### src/rtl/music_pkg.sv
// Shared definitions for the music sequencer and tone generation blocks.
package music_pkg;

  localparam int unsigned NOTE_W = 5;

  // Default silence code driven by the sequencer FSMs.
  localparam logic [NOTE_W-1:0] SEQ_REST_CODE = 5'd31;

  // Frequency of note code 0, in Hz.
  localparam longint unsigned BASE_HZ = 64'd220;

  typedef enum logic [1:0] {
    REST = 2'd0,
    GAP  = 2'd1,
    TONE = 2'd2
  } tone_state_e;

  // round(clk_hz / (2 * BASE_HZ * 2^(n/12))), evaluated at elaboration.
  // Semitone ratios within an octave are held as 2^(k/12) scaled by 1e9.
  function automatic longint unsigned half_period(input int unsigned n,
                                                  input longint unsigned clk_hz);
    longint unsigned ratio;
    longint unsigned den;
    case (n % 12)
      0:       ratio = 64'd1_000_000_000;
      1:       ratio = 64'd1_059_463_094;
      2:       ratio = 64'd1_122_462_048;
      3:       ratio = 64'd1_189_207_115;
      4:       ratio = 64'd1_259_921_050;
      5:       ratio = 64'd1_334_839_854;
      6:       ratio = 64'd1_414_213_562;
      7:       ratio = 64'd1_498_307_077;
      8:       ratio = 64'd1_587_401_052;
      9:       ratio = 64'd1_681_792_831;
      10:      ratio = 64'd1_781_797_436;
      default: ratio = 64'd1_887_748_625;
    endcase
    den = (64'd2 * BASE_HZ * ratio) << (n / 12);
    return (clk_hz * 64'd1_000_000_000 + den / 64'd2) / den;
  endfunction

endpackage

### src/rtl/tone_divider.sv
// Half-period divider: counts enabled cycles and ticks on the terminal count.
// A load clears the counter and suppresses the tick on that edge.
module tone_divider #(
  parameter int unsigned W = 12
) (
  input  logic         clk,
  input  logic         rst,
  input  logic         load,
  input  logic [W-1:0] half,
  input  logic         en,
  output logic         tick
);

  logic [W-1:0] cnt;
  logic         term;

  assign term = (cnt == half - W'(1));
  assign tick = en && !load && term;

  // Counter: cleared by load, wraps to zero at half-1 while enabled.
  always_ff @(posedge clk or posedge rst) begin
    if (rst) begin
      cnt <= '0;
    end else if (load) begin
      cnt <= '0;
    end else if (en) begin
      cnt <= term ? '0 : cnt + W'(1);
    end
  end

endmodule

### src/rtl/note_tone_gen.sv
// Note code to square-wave speaker drive.
// Define NOTE_TONE_GAP_EN to insert GAP_CYCLES silent cycles on every change
// to a sounding note (articulation gap).
module note_tone_gen
  import music_pkg::*;
#(
  parameter int unsigned CLK_HZ     = 50_000_000,
  parameter int unsigned REST_CODE  = 31,
  parameter int unsigned GAP_CYCLES = 500_000
) (
  input  logic              clk,
  input  logic              rst,
  input  logic [NOTE_W-1:0] note,
  output logic              speaker,
  output logic              active,
  output logic              note_strobe
);

  localparam logic [NOTE_W-1:0] RestCode  = NOTE_W'(REST_CODE);
  localparam int unsigned       NoteCodes = 1 << NOTE_W;
  // Note 0 has the longest half period and sets the counter width.
  localparam longint unsigned   Half0     = half_period(0, 64'(CLK_HZ));
  localparam int unsigned       W         = $clog2(Half0 + 64'd1);

  logic [NOTE_W-1:0] note_q;
  tone_state_e       state_q, state_d;
  logic              change;
  logic              gap_done;
  logic              load;
  logic              tick;
  logic [W-1:0]      half_tab [NoteCodes];
  logic [W-1:0]      half_sel;

  // Constant divider table, one entry per code.
  for (genvar g = 0; g < NoteCodes; g++) begin : g_half
    localparam longint unsigned H = half_period(g, 64'(CLK_HZ));
    assign half_tab[g] = W'(H);
  end

  assign half_sel = half_tab[note_q];
  assign change   = (note != note_q);

`ifdef NOTE_TONE_GAP_EN
  localparam int unsigned GapW = (GAP_CYCLES > 1) ? $clog2(GAP_CYCLES) : 1;
  logic [GapW-1:0] gap_cnt;

  assign gap_done = (state_q == GAP) && (gap_cnt == GapW'(GAP_CYCLES - 1));

  // Gap counter: restarts on every change, runs only while in GAP.
  always_ff @(posedge clk or posedge rst) begin
    if (rst) begin
      gap_cnt <= '0;
    end else if (change) begin
      gap_cnt <= '0;
    end else if (state_q == GAP) begin
      gap_cnt <= gap_cnt + GapW'(1);
    end
  end
`else
  assign gap_done = 1'b0;
  // GAP_CYCLES has no effect without the articulation gap.
  if (GAP_CYCLES != 0) begin : g_no_gap
  end
`endif

  // Divider restarts from zero on every change and on entry to TONE.
  assign load = change || gap_done;

  tone_divider #(
    .W(W)
  ) u_div (
    .clk  (clk),
    .rst  (rst),
    .load (load),
    .half (half_sel),
    .en   (state_q == TONE),
    .tick (tick)
  );

  // Next state: a change always wins over gap expiry.
  always_comb begin
    state_d = state_q;
    if (change) begin
      if (note == RestCode) begin
        state_d = REST;
      end else begin
`ifdef NOTE_TONE_GAP_EN
        state_d = GAP;
`else
        state_d = TONE;
`endif
      end
    end else if (gap_done) begin
      state_d = TONE;
    end
  end

  // State, note latch and registered outputs; a change forces speaker low.
  always_ff @(posedge clk or posedge rst) begin
    if (rst) begin
      state_q     <= REST;
      note_q      <= RestCode;
      speaker     <= 1'b0;
      active      <= 1'b0;
      note_strobe <= 1'b0;
    end else begin
      state_q     <= state_d;
      active      <= (state_d == TONE);
      note_strobe <= change;
      if (change) begin
        note_q  <= note;
        speaker <= 1'b0;
      end else if (tick) begin
        speaker <= ~speaker;
      end
    end
  end

endmodule

### config.mk
export PLATFORM = asap7
export DESIGN_NAME = note_tone_gen
export DESIGN_NICKNAME = d
export VERILOG_FILES = /design/src/rtl/music_pkg.sv /design/src/rtl/tone_divider.sv /design/src/rtl/note_tone_gen.sv
export SDC_FILE = /design/constraint.sdc
export NUM_CORES = 1
export LEC_CHECK = 0
export BUFFER_PORTS_ARGS = -buffer_cell BUFx4_ASAP7_75t_R
export CAP_MARGIN = 10
export CORE_UTILIZATION = 35
export CORNER = TC
export DETAILED_ROUTE_END_ITERATION = 12
export GPL_ROUTABILITY_DRIVEN = 1
export HOLD_SLACK_MARGIN = 12.0
export PLACE_DENSITY = 0.52
export SETUP_SLACK_MARGIN = 15.0
export SLEW_MARGIN = 15
export SYNTH_ARGS = -nofsm -noshare
export SYNTH_HDL_FRONTEND = slang
export SYNTH_SLANG_ARGS = --single-unit
### constraint.sdc
# times in ps, capacitances in fF
create_clock -name clk -period 450 [get_ports clk]
set_clock_uncertainty 5 [all_clocks]
set_input_delay 90 -clock clk [delete_from_list [all_inputs] [get_ports clk]]
set_output_delay 90 -clock clk [all_outputs]
set_load 1 [all_outputs]
==> results.txt, run 1 <==
type of element capturing the critical path -> flip-flop
maximum buffer depth of the clock tree -> 2
library cell contributing the largest single delay on the critical path -> DFFASRHQNx1
core utilization of the finished layout -> 40.6%
Worst EP arrival -> 478 ps
first-pass GRT wire length -> 1.43 mm
synthesized-area fraction occupied by ao, oa, aoi and oai cells -> 28.7%
root buf cell -> BUFx4
port buffer count -> 9
Global Route Usage Sum -> 6.52%
clock insertion delay at the later pin of the skew report -> 58 ps
number of buffers inserted during clock tree synthesis -> 3
worst supply voltage drop on vdd -> 1370 uV
M4 wirelength from detailed routing -> 62 um
area of the core -> 118 um2
sequential area share after synthesis -> 24.3%
Post-Place Worst Slack -> 14.3 ps
internal reg-to-reg setup slack -> 21 ps
count of final max-slew check failures -> 0
setup repair after global routing missed its margin -> no
crit-path leading delay family -> simple AND/OR/NAND/NOR gates
Tightest Hold Check Type -> input pin to flip-flop
count of different cell masters after synthesis -> 43
fraction of registers with async set/reset -> 100%
combinational family with the most area after synthesis -> compound AO/OA/AOI/OAI gates
synthesized cell area -> 42.1 um2
signed area change from the synthesized netlist to the final layout -> 13.8%
via count of the first global-routing pass -> 2782
number of filler cells placed in the layout -> 634
drt drc -> 0
area enclosed by the die boundary -> 168 um2
Setup TNS Final -> 0 ps
largest net degree at the start of global routing -> 35
fraction of the mapped netlist area in simple logic gates -> 28.4%
Syn Inst Count -> 322
startpoint type of the worst setup path -> flip-flop
leakage power -> 36.8 nW
outcome -> complete, no violations
n_diodes -> 0
share of synthesized cell area in full adder, half adder and majority cells -> 0%
Synth Area per Inst -> 0.131 um2
final weighted congestion in routability-driven placement -> 0.549
sequence of cells on the critical path -> BUFx6f > INVx3 > OA211x2 > OA21x2 > OA21x2 > OR5x1 > OR3x1 > OR5x2 > BUFx6f > AND3x2
most instantiated flip-flop cell in the synthesis netlist -> DFFASRHQNx1
Wirelength per Cell -> 2.08 um
area of the multi-input gates -> 27.6 um2
Sequential Area -> 10.2 um2
crit path buf inv count -> 3
layout cell share with drive strength beyond 1 -> 42.0%
M3 wire length -> 474 um
share of the cycle needed by the critical path after routing -> 95.4%
fin crit period -> 429 ps
Via-to-Cell Ratio -> 7.06
number of nets in the layout -> 375
Via Count -> 3157
DPL Wire Length -> 624 um
Worst Tran Pin Value -> 92.2 ps
final non-filler cell area -> 47.9 um2
delay of the slowest critical-path stage -> 71 ps
final hold violation count -> 0
maximum net fanout on the critical path -> 22
residual antenna-violating net count after detailed routing -> 0
Power Dens Cells -> 3120 nW/um2
die span in x -> 13.0 um
worst setup margin -> 20.6 ps
area share of xor/xnor cells in the synthesized design -> 8.39%
detailed-routing wirelength on M2 -> 391 um
clock sink count -> 27
Vert. Die Dim -> 13.0 um
endpoint required time on the critical path -> 499 ps
overall overflow remaining after global route -> 0
H-Tree Level Count -> 1
max_slew headroom -> 71.2%
post-CTS clock slew at the launch and capture registers of the worst setup and hold paths -> 33 ps
initial cell density of the core -> 35.7%
count of endpoints failing setup in the final report -> 0
drt total wl -> 931 um
Max Freq -> 2330 MHz
CTS tree -> done
start-to-end type of the worst setup path -> flip-flop to flip-flop
boundary pin count -> 10
detailed-router iteration count before antenna repair -> 4
Yosys warning count -> 1
max-cap check violation count -> 0
row count -> 40
First DRT Iteration DRCs -> 79
number of storage elements in the synthesis netlist -> 27
DP Area -> 45.3 um2
cell usage in the layout (no fill, tap or decap), types with 3 or more instances in the layout:
cell type	instances
OAI21x1	12
XOR2x2	15
NOR3x1	4
TIEHIx1	27
XNOR2x2	7
DFFASRHQNx1	27
BUFx4	15
AND2x2	11
OR4x1	8
OR3x1	17
AND3x2	7
AND4x2	3
AO32x1	4
AO221x1	7
AND3x1	15
AND4x1	14
NOR2x1	12
OA31x2	5
OR5x1	3
OR2x2	7
OA21x2	19
INVx1	13
NAND2x1	17
BUFx6f	8
OA211x2	12
AOI21x1	10
AO21x1	15
BUFx3	26
metrics by stage:
| stage | std cells | power [mW] | hold slack [ps] |
|---|---|---|---|
| after detailed placement | 422 | 0.108 | 53.5 |
| after global routing | 447 | 0.154 | 30.8 |
| after floorplan | 348 | 0.103 | 51.3 |
| after global placement | 422 | 0.108 | 53.3 |
| after CTS | 429 | 0.146 | 32.9 |
| final | 447 | 0.149 | 31.8 |
final cells by class:
class | instances | share of cell area, %
multi-input cells | 242 | 57.7
flip-flops and latches | 27 | 21.4
repair buffers | 49 | 10.8
well taps | 80 | 4.88
tie cells | 27 | 2.47
inverters | 18 | 2.01
clock buffers | 3 | 0.640
clock inverters | 1 | 0.183
sequential cells by signal, summed over array words and instances (netlist names):
signal / count
active: 1
note_q: 5
note_strobe: 1
speaker: 1
state_q: 2
u_div.cnt: 17
logic make-up after synthesis:
kind of cell / count (synthesis)
other: 1
buffers and inverters: 52
xor gates and xnor gates: 22
and+or+nand+nor: 124
DFF: 27
AOI/OAI and AO/OA: 96
worst register-to-register path: cells and delay by family (launching register included):
kind,cells,stage delay [ps]
compound gates,3,90
buf+inv,3,88
flops,1,71
simple gates,4,171
synthesized netlist by cell type, drive strengths merged (12+ instances only):
library cell / instances / share of area, %
OAI21: 12 / 3.3
BUF: 34 / 8.0
AND4: 17 / 4.2
NOR2: 14 / 3.1
OR3: 17 / 3.5
OA211: 12 / 3.3
OA21: 19 / 4.6
AO21: 15 / 3.1
DFFASRHQN: 27 / 24
INV: 18 / 2.1
NAND2: 17 / 3.5
AND2: 12 / 2.6
AND3: 22 / 4.8
XOR2: 15 / 5.7
path summary, 6_finish.rpt:
path,startpoint,end,cells past startpoint
max,note_q[3]$_DFFE_PP1P_,u_div.cnt[11]$_DFFE_PP0P_,10
min,note[3],note_q[3]$_DFFE_PP1P_,1
max reg2reg,note_q[3]$_DFFE_PP1P_,u_div.cnt[11]$_DFFE_PP0P_,10
min reg2reg,state_q[1]$_DFF_PP0_,state_q[1]$_DFF_PP0_,1
max in group asynchronous,rst,note_q[2]$_DFFE_PP1P_,3
min in group asynchronous,rst,active$_DFF_PP0_,3
metal layers:
layer  vias to the layer above  part of all wire (%)  track usage, %
M7                           -                     0               0
M6                           0                     0               0
M5                           0                  0.32           0.297
M4                           5                   6.7            1.22
M3                         135                    51            13.4
M2                        1780                    42            16.5
M1                        1237                     -               -
what timing repair did:
| action | CTS | global route |
|---|---|---|
| cloned | 1 | 4 |
| setup endpoints to repair | 10 | 17 |
| pin swaps | 0 | 6 |
| resized for setup | 2 | 9 |
| hold endpoints to repair | 0 | 0 |
| hold buffers | 0 | 0 |
| setup buffers | 2 | 14 |
power by group:
group | internal, mW | switching, mW
clock network | 0.0133 | 0.0234
registers | 0.0446 | 0.000932
logic | 0.0326 | 0.0345
No activity file was read; power rests on OpenSTA's default activity.
==> run 2, diff against run 1 <==
- ABC_AREA: default -> 1
- SLEW_MARGIN: 15 -> default
==> run 2 against run 1 <==
Count of clock-buffer cells in the layout unchanged. Worst setup slack worse by 6.3 ps. Wire length up 12%. Die area up 12%. Non-clock buffer count up 27. Cell area up 21%. Synthesized cell count up 21%. Sequential share of layout area down 3.8 points. Clock power down 1%. Cell count up 25%. Synthesized area up 15%. Largest cell class unchanged. Highest routed layer unchanged.
==> results.txt, run 2 <==
share of the cycle needed by the critical path after routing -> 96.8% (was 95.4%)
drt drc -> 0 (unchanged)
Max Freq -> 2290 MHz (was 2330 MHz)
number of cells on the worst reg-to-reg path -> 19 (was 10)
Yosys warning count -> 1 (unchanged)
final hold violation count -> 0 (unchanged)
count of endpoints failing setup in the final report -> 0 (unchanged)
First DRT Iteration DRCs -> 46 (was 79)
most instantiated flip-flop cell in the synthesis netlist -> DFFASRHQNx1 (unchanged)
maximum buffer depth of the clock tree -> 2 (unchanged)
sequential area share after synthesis -> 21.2% (was 24.3%)
row count -> 43 (was 40)
Vert. Die Dim -> 13.7 um (was 13.0 um)
first-pass GRT wire length -> 1.59 mm (was 1.43 mm)
number of buffers inserted for hold repair after clock tree synthesis -> 0 (unchanged)
via count of the first global-routing pass -> 3154 (was 2782)
clock insertion delay at the later pin of the skew report -> 57 ps (was 58 ps)
launch point of the worst hold path -> note[0] (was note[3])
Post-Place Worst Slack -> 4.95 ps (was 14.3 ps)
post-synth top area cell -> DFFASRHQNx1 (unchanged)
largest cells by area after synthesis -> DFFASRHQNx1, OAI21x1, NAND2x1 (was DFFASRHQNx1, XOR2x2, OA21x2)
number of storage elements in the synthesis netlist -> 27 (unchanged)
n_diodes -> 0 (unchanged)
Wirelength per Cell -> 1.87 um (was 2.08 um)
DP Area -> 52.4 um2 (was 45.3 um2)
outcome -> complete, no violations (unchanged)
maximum net fanout on the critical path -> 8 (was 22)
start-to-end type of the worst setup path -> flip-flop to flip-flop (unchanged)
origin of the critical flop-to-flop path -> note_q[1]$_DFFE_PP1P_ (was note_q[3]$_DFFE_PP1P_)
worst supply voltage drop on vdd -> 1160 uV (was 1370 uV)
max_slew headroom -> 43.7% (was 71.2%)
DPL Wire Length -> 785 um (was 624 um)
number of buffers inserted during clock tree synthesis -> 3 (unchanged)
die span in x -> 13.7 um (was 13.0 um)
area share of the leading cell type in the synthesized netlist -> 21.2% (was 24.3%)
detailed-router iteration count before antenna repair -> 3 (was 4)
H-Tree Level Count -> 1 (unchanged)
clock sink count -> 27 (unchanged)
core utilization of the finished layout -> 42.9% (was 40.6%)
type of element capturing the critical path -> flip-flop (unchanged)
leakage power -> 43.9 nW (was 36.8 nW)
number of nets in the layout -> 481 (was 375)
residual antenna-violating net count after detailed routing -> 0 (unchanged)
Worst setup startpoint -> note_q[1]$_DFFE_PP1P_ (was note_q[3]$_DFFE_PP1P_)
top flop regs -> u_div.cnt: 17 flops, note_q: 5 flops, state_q: 2 flops (unchanged)
initial cell density of the core -> 35.6% (was 35.7%)
Global Route Usage Sum -> 6.52% (about the same)
count of different cell masters after synthesis -> 36 (was 43)
signed area change from the synthesized netlist to the final layout -> 20.4% (was 13.8%)
max-cap check violation count -> 0 (unchanged)
final weighted congestion in routability-driven placement -> 0.523 (was 0.549)
Worst Tran Pin Value -> 180 ps (was 92.2 ps)
CTS tree -> done (unchanged)
area of the core -> 135 um2 (was 118 um2)
synthesized cell area -> 48.2 um2 (was 42.1 um2)
Via Count -> 3472 (was 3157)
setup repair after global routing missed its margin -> yes (was no)
count of final max-slew check failures -> 0 (unchanged)
Power Dens Cells -> 3390 nW/um2 (was 3120 nW/um2)
top library cells by usage in the layout, fill and taps aside -> BUFx3, NAND2x1, INVx1, OAI21x1, NOR2x1 (was DFFASRHQNx1, TIEHIx1, BUFx3)
most used standard cells in the synthesized netlist -> NAND2x1, NOR2x1, INVx1 (was DFFASRHQNx1, BUFx2, OA21x2)
final-layout worst hold slack -> 32.1 ps (was 31.8 ps)
worst setup margin -> 14.3 ps (was 20.6 ps)
boundary pin count -> 10 (unchanged)
Via-to-Cell Ratio -> 6.21 (was 7.06)
overall overflow remaining after global route -> 0 (unchanged)
drt total wl -> 1.04 mm (was 931 um)
port buffer count -> 9 (unchanged)
post-CTS clock slew at the launch and capture registers of the worst setup and hold paths -> 32 ps (was 33 ps)
layout cell share with drive strength beyond 1 -> 35.9% (was 42.0%)
area enclosed by the die boundary -> 189 um2 (was 168 um2)
largest net degree at the start of global routing -> 22 (was 35)
Syn Inst Count -> 389 (was 322)
register containing the most flip-flops in the final layout -> u_div.cnt (unchanged)
endpoint required time on the critical path -> 489 ps (was 499 ps)
startpoint type of the worst setup path -> flip-flop (unchanged)
most frequent standard cell in the layout excluding fill and tap cells -> BUFx3
Tightest Hold Check Type -> input pin to flip-flop (unchanged)
fin crit period -> 436 ps (was 429 ps)
leading cell type by number of instances after synthesis -> NAND2x1 (was DFFASRHQNx1)
fraction of registers with async set/reset -> 100% (unchanged)
final non-filler cell area -> 58.0 um2 (was 47.9 um2)
Synth Area per Inst -> 0.124 um2 (was 0.131 um2)
flip-flop count of the largest register after layout -> 17 (unchanged)
Worst EP arrival -> 474 ps (was 478 ps)
root buf cell -> BUFx4 (unchanged)
instance count along the most critical hold path -> 1 (unchanged)
-- run 2: cell types whose count changed after synthesis, sizes merged, moves of 11 or more --
cell / change
OA21: -12
NAND2: +40
AND3: -14
BUF: -12
OR3: -16
NOR2: +48
NAND3: +13
OA211: -11
AOI21: +26
OAI21: +29
AND4: -15
INV: +33
-- run 2: kinds of logic after synthesis --
| kind of cell | Yosys count | share of synthesized area [%] |
|---|---|---|
| AND/OR/NAND/NOR | 161 | 34.6 |
| AO/OA/AOI/OAI | 98 | 23.3 |
| buffers and inverters | 73 | 11.0 |
| XOR/XNOR | 29 | 9.74 |
| flip-flops | 27 | 21.2 |
| other | 1 | 0.0907 |
-- run 2: power breakdown --
| part | internal, mW | switching, mW |
|---|---|---|
| registers | 0.0471 | 0.00333 |
| logic | 0.0460 | 0.0638 |
| clock network | 0.0133 | 0.0229 |
| total | 0.106 | 0.0901 |
-- run 2: routing by layer --
layer  wire [um]  up-vias  track usage [%]
M1             -     1368                -
M2           436     1966             16.0
M3           543      121             13.5
M4            48       17            0.812
M5            15        0             1.11
M6             0        0                0
M7             0        -                0
-- run 2: per-stage QoR --
step                      setup TNS, ps  total power, mW  std cells
after global placement                0            0.147        512
final                                 0            0.197        559
after global routing              -1.17            0.205        559
after CTS                             0            0.190        536
after detailed placement              0            0.147        512
after floorplan                       0            0.135        415
-- run 2: worst paths after layout --
path / to / slack, ps
max: u_div.cnt[12]$_DFFE_PP0P_ / 14
min: note_q[0]$_DFFE_PP1P_ / 32
max reg2reg: u_div.cnt[12]$_DFFE_PP0P_ / 14
min reg2reg: state_q[1]$_DFF_PP0_ / 52
max in group asynchronous: u_div.cnt[8]$_DFFE_PP0P_ / 275
min in group asynchronous: note_strobe$_DFF_PP0_ / 72
-- run 2: cell type report --
cell class	count	area, um2
clock buffer	3	0.306
tap	86	2.51
multi-input combinational	288	33.3
timing repair buffer	76	7.81
tie	27	1.18
sequential	27	10.2
clock inverter	1	0.0875
fill	709	77.4
inverter	51	2.57
-- run 2: worst max-delay path: stages (launching register included) --
cell and delay, ps:
DFFASRHQNx1 70, BUFx10 31, BUFx6f 20, INVx6 13
BUFx3 23, OAI21x1 18, NOR2x1 19, NOR2x1 13
NAND2x1 17, AOI21x1 12, OAI21x1 17, NOR2x1 17
NAND2x1 15, NOR2x1 14, NAND3x1 15, NOR2x1 14
AOI21x1 22, NOR2x2 19, BUFx6f 28, NOR2x1 13
-- run 2: what timing repair did --
item	in CTS	in global routing
cloned	0	2
resized for setup	8	19
setup endpoints to repair	16	16
setup buffers	20	21
pin swaps	3	18
==> run 3, diff against run 2 <==
- CTS_CLUSTER_SIZE: default -> 40
- MAX_ROUTING_LAYER: default -> M5
- PLACE_DENSITY: 0.52 -> 0.54
- clock period: 450 -> 360 ps (I/O delays scaled with it)
==> run 3 against run 2 <==
The run now ends with negative setup slack unresolved. Hold slack better by 0.14 ps. Sequential cell count did not move. Maximum frequency grew 2.3%. Utilization is 2.3 points higher. Sequential power increased by 20%. Largest power group unchanged.
==> results.txt, run 3 (synthesis results as in run 2) <==
share of the cycle needed by the critical path after routing -> 118% (was 96.8%)
Via-to-Cell Ratio -> 5.99 (was 6.21)
area of the core -> 135 um2 (unchanged)
worst supply voltage drop on vdd -> 1560 uV (was 1160 uV)
maximum net fanout on the critical path -> 8 (unchanged)
start-to-end type of the worst setup path -> flip-flop to flip-flop (unchanged)
Via Count -> 3596 (was 3472)
startpoint type of the worst setup path -> flip-flop (unchanged)
library cell contributing the largest single delay on the critical path -> DFFASRHQNx1 (unchanged)
Worst Tran Pin Value -> 102 ps (was 180 ps)
clock sink count -> 27 (unchanged)
number of cells on the worst reg-to-reg path -> 15 (was 19)
clock insertion delay at the later pin of the skew report -> 57 ps (about the same)
count of endpoints failing setup in the final report -> 18 (was 0)
final hold violation count -> 0 (unchanged)
n_diodes -> 0 (unchanged)
residual antenna-violating net count after detailed routing -> 0 (unchanged)
largest net degree at the start of global routing -> 19 (was 22)
core utilization of the finished layout -> 45.2% (was 42.9%)
area enclosed by the die boundary -> 189 um2 (unchanged)
via count of the first global-routing pass -> 3388 (was 3154)
port buffer count -> 9 (unchanged)
H-Tree Level Count -> 1 (unchanged)
Worst EP arrival -> 460 ps (was 474 ps)
register containing the most flip-flops in the final layout -> u_div.cnt (unchanged)
final non-filler cell area -> 61.2 um2 (was 58.0 um2)
number of buffers inserted during clock tree synthesis -> 3 (unchanged)
endpoint required time on the critical path -> 394 ps (was 489 ps)
drt total wl -> 1.03 mm (was 1.04 mm)
Global Route Usage Sum -> 9.08% (was 6.52%)
initial cell density of the core -> 35.6% (unchanged)
first-pass GRT wire length -> 1.71 mm (was 1.59 mm)
launch point of the worst hold path -> note[1] (was note[0])
hold endpoint -> note_q[1]$_DFFE_PP1P_ (was note_q[0]$_DFFE_PP1P_)
Setup TNS Final -> -1060 ps (was 0 ps)
row count -> 43 (unchanged)
flip-flop count of the largest register after layout -> 17 (unchanged)
origin of the critical flop-to-flop path -> note_q[0]$_DFFE_PP1P_ (was note_q[1]$_DFFE_PP1P_)
CTS tree -> done (unchanged)
Wirelength per Cell -> 1.72 um (was 1.87 um)
max-cap check violation count -> 0 (unchanged)
M3 wire length -> 507 um (was 543 um)
leakage power -> 49.7 nW (was 43.9 nW)
delay of the slowest critical-path stage -> 77 ps (was 70 ps)
type of element capturing the critical path -> flip-flop (unchanged)
Tightest Hold Check Type -> input pin to flip-flop (unchanged)
layout cell share with drive strength beyond 1 -> 39.5% (was 35.9%)
detailed-router iteration count before antenna repair -> 4 (was 3)
post-CTS clock slew at the launch and capture registers of the worst setup and hold paths -> 31 ps (was 32 ps)
overall overflow remaining after global route -> 0 (unchanged)
top flop regs -> u_div.cnt: 17 flops, note_q: 5 flops, state_q: 2 flops (unchanged)
top library cells by usage in the layout, fill and taps aside -> BUFx3, NAND2x1, NOR2x1 (was BUFx3, NAND2x1, INVx1, OAI21x1, NOR2x1)
drt drc -> 0 (unchanged)
die span in x -> 13.7 um (unchanged)
instance count along the most critical hold path -> 2 (was 1)
Vert. Die Dim -> 13.7 um (unchanged)
First DRT Iteration DRCs -> 65 (was 46)
worst setup margin -> -66.1 ps (was 14.3 ps)
most frequent standard cell in the layout excluding fill and tap cells -> BUFx3 (unchanged)
maximum buffer depth of the clock tree -> 2 (unchanged)
DP Area -> 59.4 um2 (was 52.4 um2)
max_slew headroom -> 68.0% (was 43.7%)
final weighted congestion in routability-driven placement -> 0.652 (was 0.523)
Power Dens Cells -> 4190 nW/um2 (was 3390 nW/um2)
count of final max-slew check failures -> 0 (unchanged)
violated checks -> negative setup slack
M4 wirelength from detailed routing -> 50 um (was 48 um)
internal reg-to-reg setup slack -> -66 ps (was 14 ps)
Max Freq -> 2350 MHz (was 2290 MHz)
detailed-routing wirelength on M2 -> 457 um (was 436 um)
cell type with the highest occurrence count on the critical path -> BUFx6f (was NOR2x1)
number of nets in the layout -> 522 (was 481)
setup repair after global routing missed its margin -> yes (unchanged)
worst reg2reg path endpoint -> u_div.cnt[16]$_DFFE_PP0P_ (was u_div.cnt[12]$_DFFE_PP0P_)
number of buffers inserted for hold repair after clock tree synthesis -> 0 (unchanged)
sequence of cells on the critical path -> BUFx6f > BUFx6f > XNOR2x2 > INVx1 > OA21x2 > OA22x2 > BUFx3 > AOI21x1 > OAI21x1 > NAND3x1 > NOR2x1 > AOI21x1 > NOR2x2 > BUFx6f > NOR2x1 (was BUFx10 > BUFx6f > INVx6 > BUFx3 > OAI21x1 > NOR2x1 > NOR2x1 > NAND2x1 > AOI21x1 > OAI21x1 > NOR2x1 > NAND2x1 > NOR2x1 > NAND3x1 > NOR2x1 > AOI21x1 > NOR2x2 > BUFx6f > NOR2x1)
root buf cell -> BUFx4 (unchanged)
fin crit period -> 426 ps (was 436 ps)
DPL Wire Length -> 870 um (was 785 um)
outcome -> complete, but fails checks (was complete, no violations)
boundary pin count -> 10 (unchanged)
signed area change from the synthesized netlist to the final layout -> 26.9% (was 20.4%)
run 3: cell types whose count changed in the layout (fill, tap and decap cells not counted), moves of 2 or more:
cell     previous run  this run
NOR2x1             40        45
AND2x4              2         0
BUFx3              49        88
AND2x2              9        11
NOR2x2             22        17
BUFx6f             15        19
INVx2               4         6
INVx3               2         0
NAND2x1            46        49
NAND2x2            11         8
run 3: power breakdown:
part           internal (mW)  total [mW]  switching [mW]
Combinational         0.0683       0.151          0.0825
Clock                 0.0180      0.0452          0.0272
Sequential            0.0589      0.0606         0.00175
run 3: worst max path at each step:
stage	startpoint	endpoint	slack (ps)
floorplan	note_q[1]$_DFFE_PP1P_	u_div.cnt[10]$_DFFE_PP0P_	-64
detailed placement	note_q[0]$_DFFE_PP1P_	u_div.cnt[13]$_DFFE_PP0P_	-64
finish	note_q[0]$_DFFE_PP1P_	u_div.cnt[16]$_DFFE_PP0P_	-66
global placement	note_q[0]$_DFFE_PP1P_	u_div.cnt[14]$_DFFE_PP0P_	-61
global route	note_q[0]$_DFFE_PP1P_	u_div.cnt[13]$_DFFE_PP0P_	-81
CTS	note_q[0]$_DFFE_PP1P_	u_div.cnt[13]$_DFFE_PP0P_	-65
run 3: what timing repair did:
item / in CTS / in global routing
setup buffers: 7 / 4
hold endpoints to repair: 0 / 0
cloned: 1 / 0
gates resized for setup: 5 / 0
endpoints found under the setup margin: 18 / 18
pin swaps: 9 / 9
run 3: worst max-delay path: cells and delay by family (launching register included):
kind                      cells  cell delay, ps
buffers and inverters         5             107
DFF                           1              77
and+or+nand+nor               4              69
xor gates and xnor gates      1              33
AOI/OAI and AO/OA             5             111
run 3: per-layer routing:
metal  GRT usage, %  share of wire [%]  vias up
M6                -                  0        0
M7                -                  0        -
M4            0.874                4.8       13
M2             17.1                 44     2020
M5             1.48                1.6        0
M1                -                  -     1449
M3             14.2                 49      114
run 3: through the flow:
| stage | std cells | power [mW] | setup WS, ps | hold slack [ps] |
|---|---|---|---|---|
| final | 600 | 0.257 | -66.1 | 32.2 |
| after floorplan | 415 | 0.169 | -63.8 | 51.2 |
| after detailed placement | 584 | 0.208 | -63.9 | 53.4 |
| after global routing | 600 | 0.267 | -81.5 | 30.9 |
| after global placement | 584 | 0.208 | -60.6 | 52.6 |
| after CTS | 596 | 0.258 | -64.6 | 31.4 |
run 3: cell type report:
type / instances / area, um2
Clock buffer: 4 / 0.379
Fill cell: 708 / 74.2
Inverter: 51 / 2.51
Multi-Input combinational cell: 288 / 32.7
Sequential cell: 27 / 10.2
Tap cell: 86 / 2.51
Tie cell: 27 / 1.18
Timing Repair Buffer: 117 / 11.6
